`src/rtl/health_isa_pkg.sv`:
```
// Shared definitions for the health-calculator custom ISA: opcode, funct3
// codes, field widths, encoder state type and instruction-format helpers.
// The core's instruction decoder imports the same package.
package health_isa_pkg;

    localparam logic [6:0] OPCODE_HEALTH = 7'b0001011;

    localparam int USER_W = 5;
    localparam int VAL_W  = 12;
    localparam int AGE_W  = 6;

    localparam logic [2:0] F3_SET_H = 3'b000;
    localparam logic [2:0] F3_SET_W = 3'b001;
    localparam logic [2:0] F3_BMI   = 3'b010;
    localparam logic [2:0] F3_BMR   = 3'b011;

    // Each non-idle state names the instruction currently presented on the stream.
    typedef enum logic [2:0] {
        ST_IDLE,
        ST_SET_H,
        ST_SET_W,
        ST_BMI,
        ST_BMR
    } enc_state_t;

    // I-type: {imm[11:0], rs1=0, funct3, rd, opcode}
    function automatic logic [31:0] enc_itype(input logic [2:0]        f3,
                                              input logic [VAL_W-1:0]  imm,
                                              input logic [USER_W-1:0] rd);
        return {imm, 5'd0, f3, rd, OPCODE_HEALTH};
    endfunction

    // R-type: {funct7, rs2=0, rs1=0, funct3, rd, opcode}
    function automatic logic [31:0] enc_rtype(input logic [2:0]        f3,
                                              input logic [6:0]        f7,
                                              input logic [USER_W-1:0] rd);
        return {f7, 5'd0, 5'd0, f3, rd, OPCODE_HEALTH};
    endfunction

endpackage

```
`src/rtl/health_instr_encoder_if.sv`:
```
// Request channel (host -> encoder) and instruction stream (encoder -> core)
// bundled together. The encoder uses the slave modport; the host/core side
// uses the master modport.
interface health_instr_encoder_if;
    import health_isa_pkg::*;

    // request channel
    logic              req_valid;
    logic              req_ready;
    logic [USER_W-1:0] req_user;
    logic [VAL_W-1:0]  req_height;
    logic [VAL_W-1:0]  req_weight;
    logic              req_gender;
    logic [AGE_W-1:0]  req_age;
    logic [1:0]        req_mode;

    // instruction stream
    logic              instr_valid;
    logic              instr_ready;
    logic [31:0]       instr;
    logic              instr_last;

    // rejection pulse
    logic              err_range;

    modport master (
        output req_valid, req_user, req_height, req_weight, req_gender, req_age, req_mode,
        input  req_ready,
        input  instr_valid, instr, instr_last,
        output instr_ready,
        input  err_range
    );

    modport slave (
        input  req_valid, req_user, req_height, req_weight, req_gender, req_age, req_mode,
        output req_ready,
        output instr_valid, instr, instr_last,
        input  instr_ready,
        output err_range
    );

endinterface

```
`src/rtl/health_instr_encoder.sv`:
```
// Health-calculator instruction issuer: accepts one request and emits
// SET_HEIGHT, SET_WEIGHT and optionally CALC_BMI / CALC_BMR over a
// valid/ready stream. All outputs come straight from registers.
module health_instr_encoder
    import health_isa_pkg::*;
(
    input  logic                   clk,
    input  logic                   reset,   // asynchronous, active low
    health_instr_encoder_if.slave  bus
);

    enc_state_t        r_state;
    logic              r_req_ready;
    logic              r_instr_valid;
    logic [31:0]       r_instr;
    logic              r_instr_last;
    logic              r_err_range;

    // captured request fields (height is only needed on the accept cycle)
    logic [USER_W-1:0] r_user;
    logic [VAL_W-1:0]  r_weight;
    logic              r_gender;
    logic [AGE_W-1:0]  r_age;
    logic [1:0]        r_mode;

    logic              w_accept;
    logic              w_reject;
    logic              w_fire;
    logic [6:0]        w_f7;

    assign w_accept = bus.req_valid && r_req_ready;
    // bit 11 set would be sign-extended negative by the core; BMI needs a nonzero height
    assign w_reject = bus.req_height[VAL_W-1] || bus.req_weight[VAL_W-1] ||
                      ((bus.req_height == '0) && bus.req_mode[0]);
    assign w_fire   = r_instr_valid && bus.instr_ready;
    assign w_f7     = {r_gender, r_age};

    // Sequencer: steps through the instruction list, holding each output until consumed.
    // NOTE: sequential state uses non-blocking assignments so every register samples pre-edge values.
    always_ff @(posedge clk or negedge reset) begin
        if (!reset) begin
            r_state       <= ST_IDLE;
            r_req_ready   <= 1'b1;
            r_instr_valid <= 1'b0;
            r_instr       <= '0;
            r_instr_last  <= 1'b0;
            r_err_range   <= 1'b0;
            r_user        <= '0;
            r_weight      <= '0;
            r_gender      <= 1'b0;
            r_age         <= '0;
            r_mode        <= '0;
        end else begin
            r_err_range <= 1'b0;
            case (r_state)
                ST_IDLE: begin
                    if (w_accept) begin
                        if (w_reject) begin
                            r_err_range <= 1'b1;
                        end else begin
                            r_user        <= bus.req_user;
                            r_weight      <= bus.req_weight;
                            r_gender      <= bus.req_gender;
                            r_age         <= bus.req_age;
                            r_mode        <= bus.req_mode;
                            r_state       <= ST_SET_H;
                            r_req_ready   <= 1'b0;
                            r_instr_valid <= 1'b1;
                            r_instr       <= enc_itype(F3_SET_H, bus.req_height, bus.req_user);
                            r_instr_last  <= 1'b0;
                        end
                    end
                end
                ST_SET_H: begin
                    if (w_fire) begin
                        r_state      <= ST_SET_W;
                        r_instr      <= enc_itype(F3_SET_W, r_weight, r_user);
                        r_instr_last <= (r_mode == 2'b00);
                    end
                end
                ST_SET_W: begin
                    if (w_fire) begin
                        if (r_mode[0]) begin
                            r_state      <= ST_BMI;
                            r_instr      <= enc_rtype(F3_BMI, w_f7, r_user);
                            r_instr_last <= !r_mode[1];
                        end else if (r_mode[1]) begin
                            r_state      <= ST_BMR;
                            r_instr      <= enc_rtype(F3_BMR, w_f7, r_user);
                            r_instr_last <= 1'b1;
                        end else begin
                            r_state       <= ST_IDLE;
                            r_req_ready   <= 1'b1;
                            r_instr_valid <= 1'b0;
                            r_instr       <= '0;
                            r_instr_last  <= 1'b0;
                        end
                    end
                end
                ST_BMI: begin
                    if (w_fire) begin
                        if (r_mode[1]) begin
                            r_state      <= ST_BMR;
                            r_instr      <= enc_rtype(F3_BMR, w_f7, r_user);
                            r_instr_last <= 1'b1;
                        end else begin
                            r_state       <= ST_IDLE;
                            r_req_ready   <= 1'b1;
                            r_instr_valid <= 1'b0;
                            r_instr       <= '0;
                            r_instr_last  <= 1'b0;
                        end
                    end
                end
                ST_BMR: begin
                    if (w_fire) begin
                        r_state       <= ST_IDLE;
                        r_req_ready   <= 1'b1;
                        r_instr_valid <= 1'b0;
                        r_instr       <= '0;
                        r_instr_last  <= 1'b0;
                    end
                end
                default: begin
                    r_state       <= ST_IDLE;
                    r_req_ready   <= 1'b1;
                    r_instr_valid <= 1'b0;
                    r_instr       <= '0;
                    r_instr_last  <= 1'b0;
                end
            endcase
        end
    end

    assign bus.req_ready   = r_req_ready;
    assign bus.instr_valid = r_instr_valid;
    assign bus.instr       = r_instr;
    assign bus.instr_last  = r_instr_last;
    assign bus.err_range   = r_err_range;

endmodule
```
`src/flat_wrapper.sv`:
```
// flat-port wrapper written by rule: the top's interface ports become plain ports
module health_instr_encoder_flat import health_isa_pkg::*;
  (clk, reset, bus_req_valid, bus_req_user, bus_req_height, bus_req_weight, bus_req_gender, bus_req_age, bus_req_mode, bus_req_ready, bus_instr_valid, bus_instr, bus_instr_last, bus_instr_ready, bus_err_range);
  health_instr_encoder_if bus_i ();
  input  logic clk;
  input  logic reset;
  input wire logic [$bits(bus_i.req_valid)-1:0] bus_req_valid;
  input wire logic [$bits(bus_i.req_user)-1:0] bus_req_user;
  input wire logic [$bits(bus_i.req_height)-1:0] bus_req_height;
  input wire logic [$bits(bus_i.req_weight)-1:0] bus_req_weight;
  input wire logic [$bits(bus_i.req_gender)-1:0] bus_req_gender;
  input wire logic [$bits(bus_i.req_age)-1:0] bus_req_age;
  input wire logic [$bits(bus_i.req_mode)-1:0] bus_req_mode;
  output wire logic [$bits(bus_i.req_ready)-1:0] bus_req_ready;
  output wire logic [$bits(bus_i.instr_valid)-1:0] bus_instr_valid;
  output wire logic [$bits(bus_i.instr)-1:0] bus_instr;
  output wire logic [$bits(bus_i.instr_last)-1:0] bus_instr_last;
  input wire logic [$bits(bus_i.instr_ready)-1:0] bus_instr_ready;
  output wire logic [$bits(bus_i.err_range)-1:0] bus_err_range;
  assign bus_i.req_valid = bus_req_valid;
  assign bus_i.req_user = bus_req_user;
  assign bus_i.req_height = bus_req_height;
  assign bus_i.req_weight = bus_req_weight;
  assign bus_i.req_gender = bus_req_gender;
  assign bus_i.req_age = bus_req_age;
  assign bus_i.req_mode = bus_req_mode;
  assign bus_req_ready = bus_i.req_ready;
  assign bus_instr_valid = bus_i.instr_valid;
  assign bus_instr = bus_i.instr;
  assign bus_instr_last = bus_i.instr_last;
  assign bus_i.instr_ready = bus_instr_ready;
  assign bus_err_range = bus_i.err_range;
  health_instr_encoder u_core (.clk(clk), .reset(reset), .bus(bus_i));
endmodule
```
`config.mk`:
```
export PLATFORM = asap7
export DESIGN_NAME = health_instr_encoder_flat
export DESIGN_NICKNAME = d
export VERILOG_FILES = /design/src/rtl/health_isa_pkg.sv /design/src/rtl/health_instr_encoder_if.sv /design/src/rtl/health_instr_encoder.sv /design/src/flat_wrapper.sv
export SDC_FILE = /design/constraint.sdc
export NUM_CORES = 1
export LEC_CHECK = 0
export ABC_CLOCK_PERIOD_IN_PS = 437
export BUFFER_PORTS_ARGS = -buffer_cell BUFx2_ASAP7_75t_R
export CORE_MARGIN = 0.75
export CORE_UTILIZATION = 55
export CORNER = WC
export CTS_CLUSTER_SIZE = 40
export DETAILED_ROUTE_END_ITERATION = 10
export PLACE_DENSITY = 0.82
export SETUP_SLACK_MARGIN = 50.0
export SYNTH_ARGS = -nofsm -noshare
export SYNTH_HDL_FRONTEND = slang
export SYNTH_SLANG_ARGS = --single-unit
```
`constraint.sdc`:
```
# times in ps, capacitances in fF
create_clock -name clk -period 437 [get_ports clk]
set_input_delay 87.4 -clock clk [delete_from_list [all_inputs] [get_ports clk]]
set_output_delay 87.4 -clock clk [all_outputs]
set_load 1 [all_outputs]
```
==> results of run 1 <==
per-stage QoR:
step | worst slack, ps | instances | utilization
finish | 2.73 | 532 | 0.769
global route | -2.14 | 532 | 0.769
CTS | 11.0 | 521 | 0.737
detailed placement | -42.1 | 505 | 0.710
global placement | -33.3 | 505 | 0.710
floorplan | 22.4 | 366 | -
where the power goes:
group          total, uW  internal, uW  switching [uW]
logic                346           188             157
registers            237           189            47.6
clock network       53.1          13.6            39.4
path summary, 6_finish.rpt:
check | to | slack, ps | cells after the start
hold / removal | u_core.r_age[5]$_DFFE_PN0P_ | 6 | 2
max in group asynchronous | u_core.bus.err_range$_DFF_PN0_ | 291 | 2
setup reg to reg | u_core.bus.instr_valid$_DFFE_PN0P_ | 3 | 7
setup / recovery | u_core.bus.instr_valid$_DFFE_PN0P_ | 3 | 7
hold reg to reg | u_core.bus.instr[31]$_DFFE_PN0P_ | 79 | 1
min in group asynchronous | u_core.r_mode[1]$_DFFE_PN0P_ | 10 | 1
registers in the layout, indices dropped and copies added (netlist names):
signal                  flops
u_core.bus.err_range        1
u_core.bus.instr           20
u_core.bus.instr_last       1
u_core.bus.instr_valid      1
u_core.bus.req_ready        1
u_core.r_age                6
u_core.r_gender             1
u_core.r_mode               2
u_core.r_state              3
u_core.r_user               5
u_core.r_weight            12
cell type report:
type / instances / area [um^2]
tie cells: 63 / 2.76
repair buffers: 127 / 11.6
fillers: 365 / 17.8
clock buffers: 5 / 0.365
flip-flops and latches: 53 / 20.1
inverters: 37 / 1.65
clock inverters: 3 / 0.525
well taps: 64 / 1.87
multi-input cells: 180 / 20.4
cells in the mapped netlist (6+ instances only):
| cell | instances | area (um^2) |
|---|---|---|
| OAI21x1 | 13 | 1.52 |
| DFFASRHQNx1 | 53 | 20.1 |
| BUFx2 | 20 | 1.46 |
| AO21x2 | 20 | 2.04 |
| OA222x2 | 7 | 1.22 |
| OR3x1 | 15 | 1.31 |
| INVx1 | 35 | 1.53 |
| AO21x1 | 16 | 1.40 |
| BUFx6f | 6 | 0.875 |
| AND3x1 | 7 | 0.612 |
| AOI21x1 | 11 | 1.28 |
| OA21x2 | 12 | 1.22 |
| NAND2x1 | 20 | 1.75 |
| OR2x2 | 7 | 0.612 |
| NOR2x1 | 27 | 2.36 |
layer usage:
layer  vias up  wire length [um]  track usage
M1        1269                 -            -
M2        1843               318        0.234
M3         286               484        0.207
M4          64               131       0.0371
M5           0                38       0.0276
M6           0                 0            0
M7           -                 0            0
kinds of logic (layout without fill, tap and decap cells):
logic type | Yosys count | count (layout) | share of synthesized area
compound gates | 94 | 94 | 0.250
simple gates | 84 | 85 | 0.170
buf+inv | 71 | 172 | 0.120
flops | 53 | 53 | 0.455
other cells | 2 | 63 | 0.00198
xor+xnor | 1 | 1 | 0.00363
worst max-delay path, delay by kind of cell, from the launching register on:
| kind | cells | cell delay [ps] |
|---|---|---|
| DFF | 1 | 122 |
| and+or+nand+nor | 2 | 98 |
| buffers and inverters | 2 | 83 |
| AOI/OAI and AO/OA | 2 | 65 |
| xor gates and xnor gates | 1 | 43 |
timing repair:
action,CTS,global route
setup buffers,6,6
resized for setup,13,32
endpoints found under the setup margin,51,51
pin swaps,1,17
gates cloned,2,5
==> flow_summary.yaml, run 1 <==
routing:
  ant_nets: 0
  vias_per_cell: 6.51
  first_pass_iters: 4
  num_vias: 3462
  drc: 0
  finalWirelength_um: 971
  wl_per_cell_um: 1.83
  drtIter0Drc: 94
placement:
  gp_congestion: 0.569
  hpwl_um: 688
  post_dp_cell_area_um2: 54.7
  numPortBuffers: 67
sta:
  slew_viol_final: 0
  clock_skew_ps: 12.6
  setup_viol: 0
  setup_tns_ps: 0
  finalCritPeriodShare: 0.994
  fmax_mhz: 2300
  slew_headroom: 0.444
  rsz0062_at_grt: "yes"
  finalHoldViolations: 0
  final.min_clock_period_ps: 434
  hold_slack_ps: 6.34
  worst_pin_slew_ps: 178
clocking:
  clock-root-buffer: "BUFx2"
  htree_levels: 2
  clk_pin_slew_ps: 82
  holdBufCountCts: 0
  clk_latency_ps: 92
  cts_tree: "built"
  cts_buffers: 5
  cts.sinks: 53
  cts_buffer_depth: 2
cells_and_area:
  layout_common_cells: "BUFx2, DFFASRHQNx1, TIEHIx1"
  layout-drive-gt1-share: 0.472
  area_growth_pct: 34.0
  final_common_cell: "BUFx2"
  antenna-diode-count: 0
  final_nets: 509
  final_cell_area_um2: 59.2
logic_synthesis:
  netlist_instances: 305
  ys_warn_count: 1
  synth_ff_type: "DFFASRHQNx1"
  syn_area_um2: 44.2
  synth.distinct_cells: 34
  synth.avg_cell_area_um2: 0.145
  ys_async_sr_fraction: 1.00
  yosysSeqAreaShare: 0.455
  synth_seq_cells: 53
critical_path:
  crit_fanout: 7
  path_common_cell: "BUFx3"
  r2r_start: "u_core.r_state[2]$_DFFE_PN0P_"
  cp_cell_sequence: "BUFx3, XNOR2x2, AO211x2, AND4x2, NOR2x2, BUFx3, OAI22x1"
  endpoint_kind: "flip-flop"
  cp.arrival_ps: 502
  slowest_stage: "DFFASRHQNx1"
  critPathLaunchType: "flip-flop"
  cp.required_ps: 505
  critical-path-max-stage-delay_ps: 122
  criticalPathCategory: "flip-flop to flip-flop"
  worstSetupStartpoint: "u_core.r_state[2]$_DFFE_PN0P_"
run_status:
  status: "finished, final reports clean"
floorplan:
  num_rows: 32
  pin_count: 78
  coreArea_um2: 77.0
  fp.dieH_um: 10.5
  fp.dieW_um: 10.5
  die_area_um2: 109
  initial_utilization: 0.574
pwr:
  power_leakage_uw: 0.657
  vdd_drop_max_mv: 3.46
  total_power_uw: 635
  power_density_nw_per_um2: 10700
grt:
  grt.overflow.total: 0
  grt.total_usage: 0.104
  grt_start_max_net_pins: 29
  grt_pass1_vias: 3146
  grt_first_pass_wirelength_um: 1480
min_path:
  worstHoldStart: "bus_req_age[5]"
  worstHoldPathType: "input pin to flip-flop"
flow_run:
  cap_violations: 0
Note: power is estimated with default switching activity, not from simulation.
==> inputs of run 2 (changes only) <==
--- a/config.mk
+++ b/config.mk
@@ -5,7 +5,7 @@
 export SDC_FILE = /design/constraint.sdc
 export NUM_CORES = 1
 export LEC_CHECK = 0
-export ABC_CLOCK_PERIOD_IN_PS = 437
+export ABC_CLOCK_PERIOD_IN_PS = 441
 export BUFFER_PORTS_ARGS = -buffer_cell BUFx2_ASAP7_75t_R
 export CORE_MARGIN = 0.75
 export CORE_UTILIZATION = 55
==> constraint.sdc (replaced) <==
# times in ps, capacitances in fF
create_clock -name clk -period 441 [get_ports clk]
set_input_delay 88.2 -clock clk [delete_from_list [all_inputs] [get_ports clk]]
set_output_delay 88.2 -clock clk [all_outputs]
set_load 1 [all_outputs]
==> flow_summary.yaml, run 2 (same netlist as run 1, synthesis figures left out) <==
critical_path:
  crit_fanout: 5
  cp.arrival_ps: 503
  critPathLaunchType: "flip-flop"
  criticalPathCategory: "flip-flop to flip-flop"
  endpoint_kind: "flip-flop"
  cp.required_ps: 504
placement:
  post-place-ws_ps: -22.6
  post_dp_cell_area_um2: 54.0
  gp_congestion: 0.632
  numPortBuffers: 67
  hpwl_um: 668
floorplan:
  die_area_um2: 109
  num_rows: 32
  fp.dieW_um: 10.5
  pin_count: 78
  fp.dieH_um: 10.5
  initial_utilization: 0.574
  coreArea_um2: 77.0
sta:
  setup_tns_ps: 0
  setup_viol: 0
  setup_slack_ps: 0.815
  final.min_clock_period_ps: 440
  worst_pin_slew_ps: 157
  hold_slack_ps: 6.04
  finalHoldViolations: 0
  rsz0062_at_grt: "yes"
  slew_headroom: 0.509
  fmax_mhz: 2270
  clock_skew_ps: 11.3
  slew_viol_final: 0
  finalCritPeriodShare: 0.998
clocking:
  clk_pin_slew_ps: 79
  cts_tree: "built"
  holdBufCountCts: 0
  clock-root-buffer: "BUFx2"
  cts_buffer_depth: 2
  htree_levels: 2
  clk_latency_ps: 91
  cts_buffers: 5
  cts.sinks: 53
routing:
  vias_per_cell: 6.57
  drc: 0
  num_vias: 3515
  ant_nets: 0
  wl_per_cell_um: 1.87
  first_pass_iters: 3
  drtIter0Drc: 67
  finalWirelength_um: 1000
grt:
  grt_pass1_vias: 3309
  grt.total_usage: 0.109
  grt.overflow.total: 0
  grt_first_pass_wirelength_um: 1530
  grt_start_max_net_pins: 32
cells_and_area:
  final_nets: 512
  largest_register_ffs: 20
  layout_common_cells: "BUFx2, DFFASRHQNx1, TIEHIx1"
  area_growth_pct: 34.6
  layout-drive-gt1-share: 0.478
  final_core_util: 0.772
  final_cell_area_um2: 59.4
  n_fill_cell: 352
  antenna-diode-count: 0
  final_common_cell: "BUFx2"
flow_run:
  cap_violations: 0
pwr:
  vdd_drop_max_mv: 2.98
  power_density_nw_per_um2: 10900
  power_leakage_uw: 0.665
run_status:
  status: "finished, final reports clean"
min_path:
  worstHoldPathType: "input pin to asynchronous set/reset pin"
run 2: changes by cell type in the layout (fill, tap and decap cells not counted), moves of 2 or more:
cell / before / now
BUFx6f: 10 / 15
NOR2x1: 5 / 8
NOR2x2: 23 / 20
BUFx4f: 3 / 1
run 2: where the power goes:
group	total [uW]	internal (uW)	switching (uW)
clock network	57.1	19.3	37.8
registers	234	187	46.7
logic	360	201	158
run 2: cell type report:
type | count | area [um^2] | share of cell area
Clock buffer | 6 | 0.569 | 0.00957
Clock inverter | 2 | 0.204 | 0.00343
Inverter | 37 | 1.66 | 0.0280
Multi-Input combinational cell | 179 | 20.1 | 0.338
Sequential cell | 53 | 20.1 | 0.338
Tap cell | 64 | 1.87 | 0.0314
Tie cell | 63 | 2.76 | 0.0464
Timing Repair Buffer | 131 | 12.2 | 0.205
run 2: per-layer routing:
| metal | track usage | vias to the layer above | routed length, um |
|---|---|---|---|
| M6 | 0 | 0 | 0 |
| M5 | 0.0398 | 0 | 47 |
| M3 | 0.214 | 330 | 492 |
| M4 | 0.0312 | 46 | 130 |
| M2 | 0.248 | 1867 | 330 |
| M1 | - | 1272 | - |
| M7 | 0 | - | 0 |
run 2: per-stage QoR:
stage          cells  power (uW)
2_1_floorplan    366         485
3_3_place_gp     496         536
3_5_place_dp     496         542
4_1_cts          525         633
5_1_grt          535         672
6_report         535         651
run 2: worst paths after layout:
path | from | to | slack (ps) | cells past startpoint
worst max register to register | u_core.r_state[1]$_DFFE_PN0P_ | u_core.r_state[0]$_DFFE_PN0P_ | 0.8 | 8
worst min register to register | u_core.bus.instr[12]$_DFFE_PN0P_ | u_core.bus.instr[12]$_DFFE_PN0P_ | 80 | 1
worst min-delay path | reset | u_core.r_state[2]$_DFFE_PN0P_ | 6 | 1
min in group clk | bus_req_weight[6] | u_core.r_weight[6]$_DFFE_PN0P_ | 11 | 2
worst max-delay path | u_core.r_state[1]$_DFFE_PN0P_ | u_core.r_state[0]$_DFFE_PN0P_ | 0.8 | 8
max in group asynchronous | reset | u_core.bus.instr[24]$_DFFE_PN0P_ | 289 | 2
run 2: worst max-delay path, stage by stage, from the launching register on:
cell	delay, ps
DFFASRHQNx1	135
BUFx3	46
INVx2	14
AO211x2	34
AND4x2	58
BUFx6f	31
BUFx2	33
OA21x2	35
AO21x1	24
run 2: what timing repair did:
action | 4_1_cts | 5_1_grt
cloned | 5 | 3
resized for setup | 42 | 14
pin swaps | 6 | 21
setup buffers | 16 | 7
endpoints found under the setup margin | 52 | 52
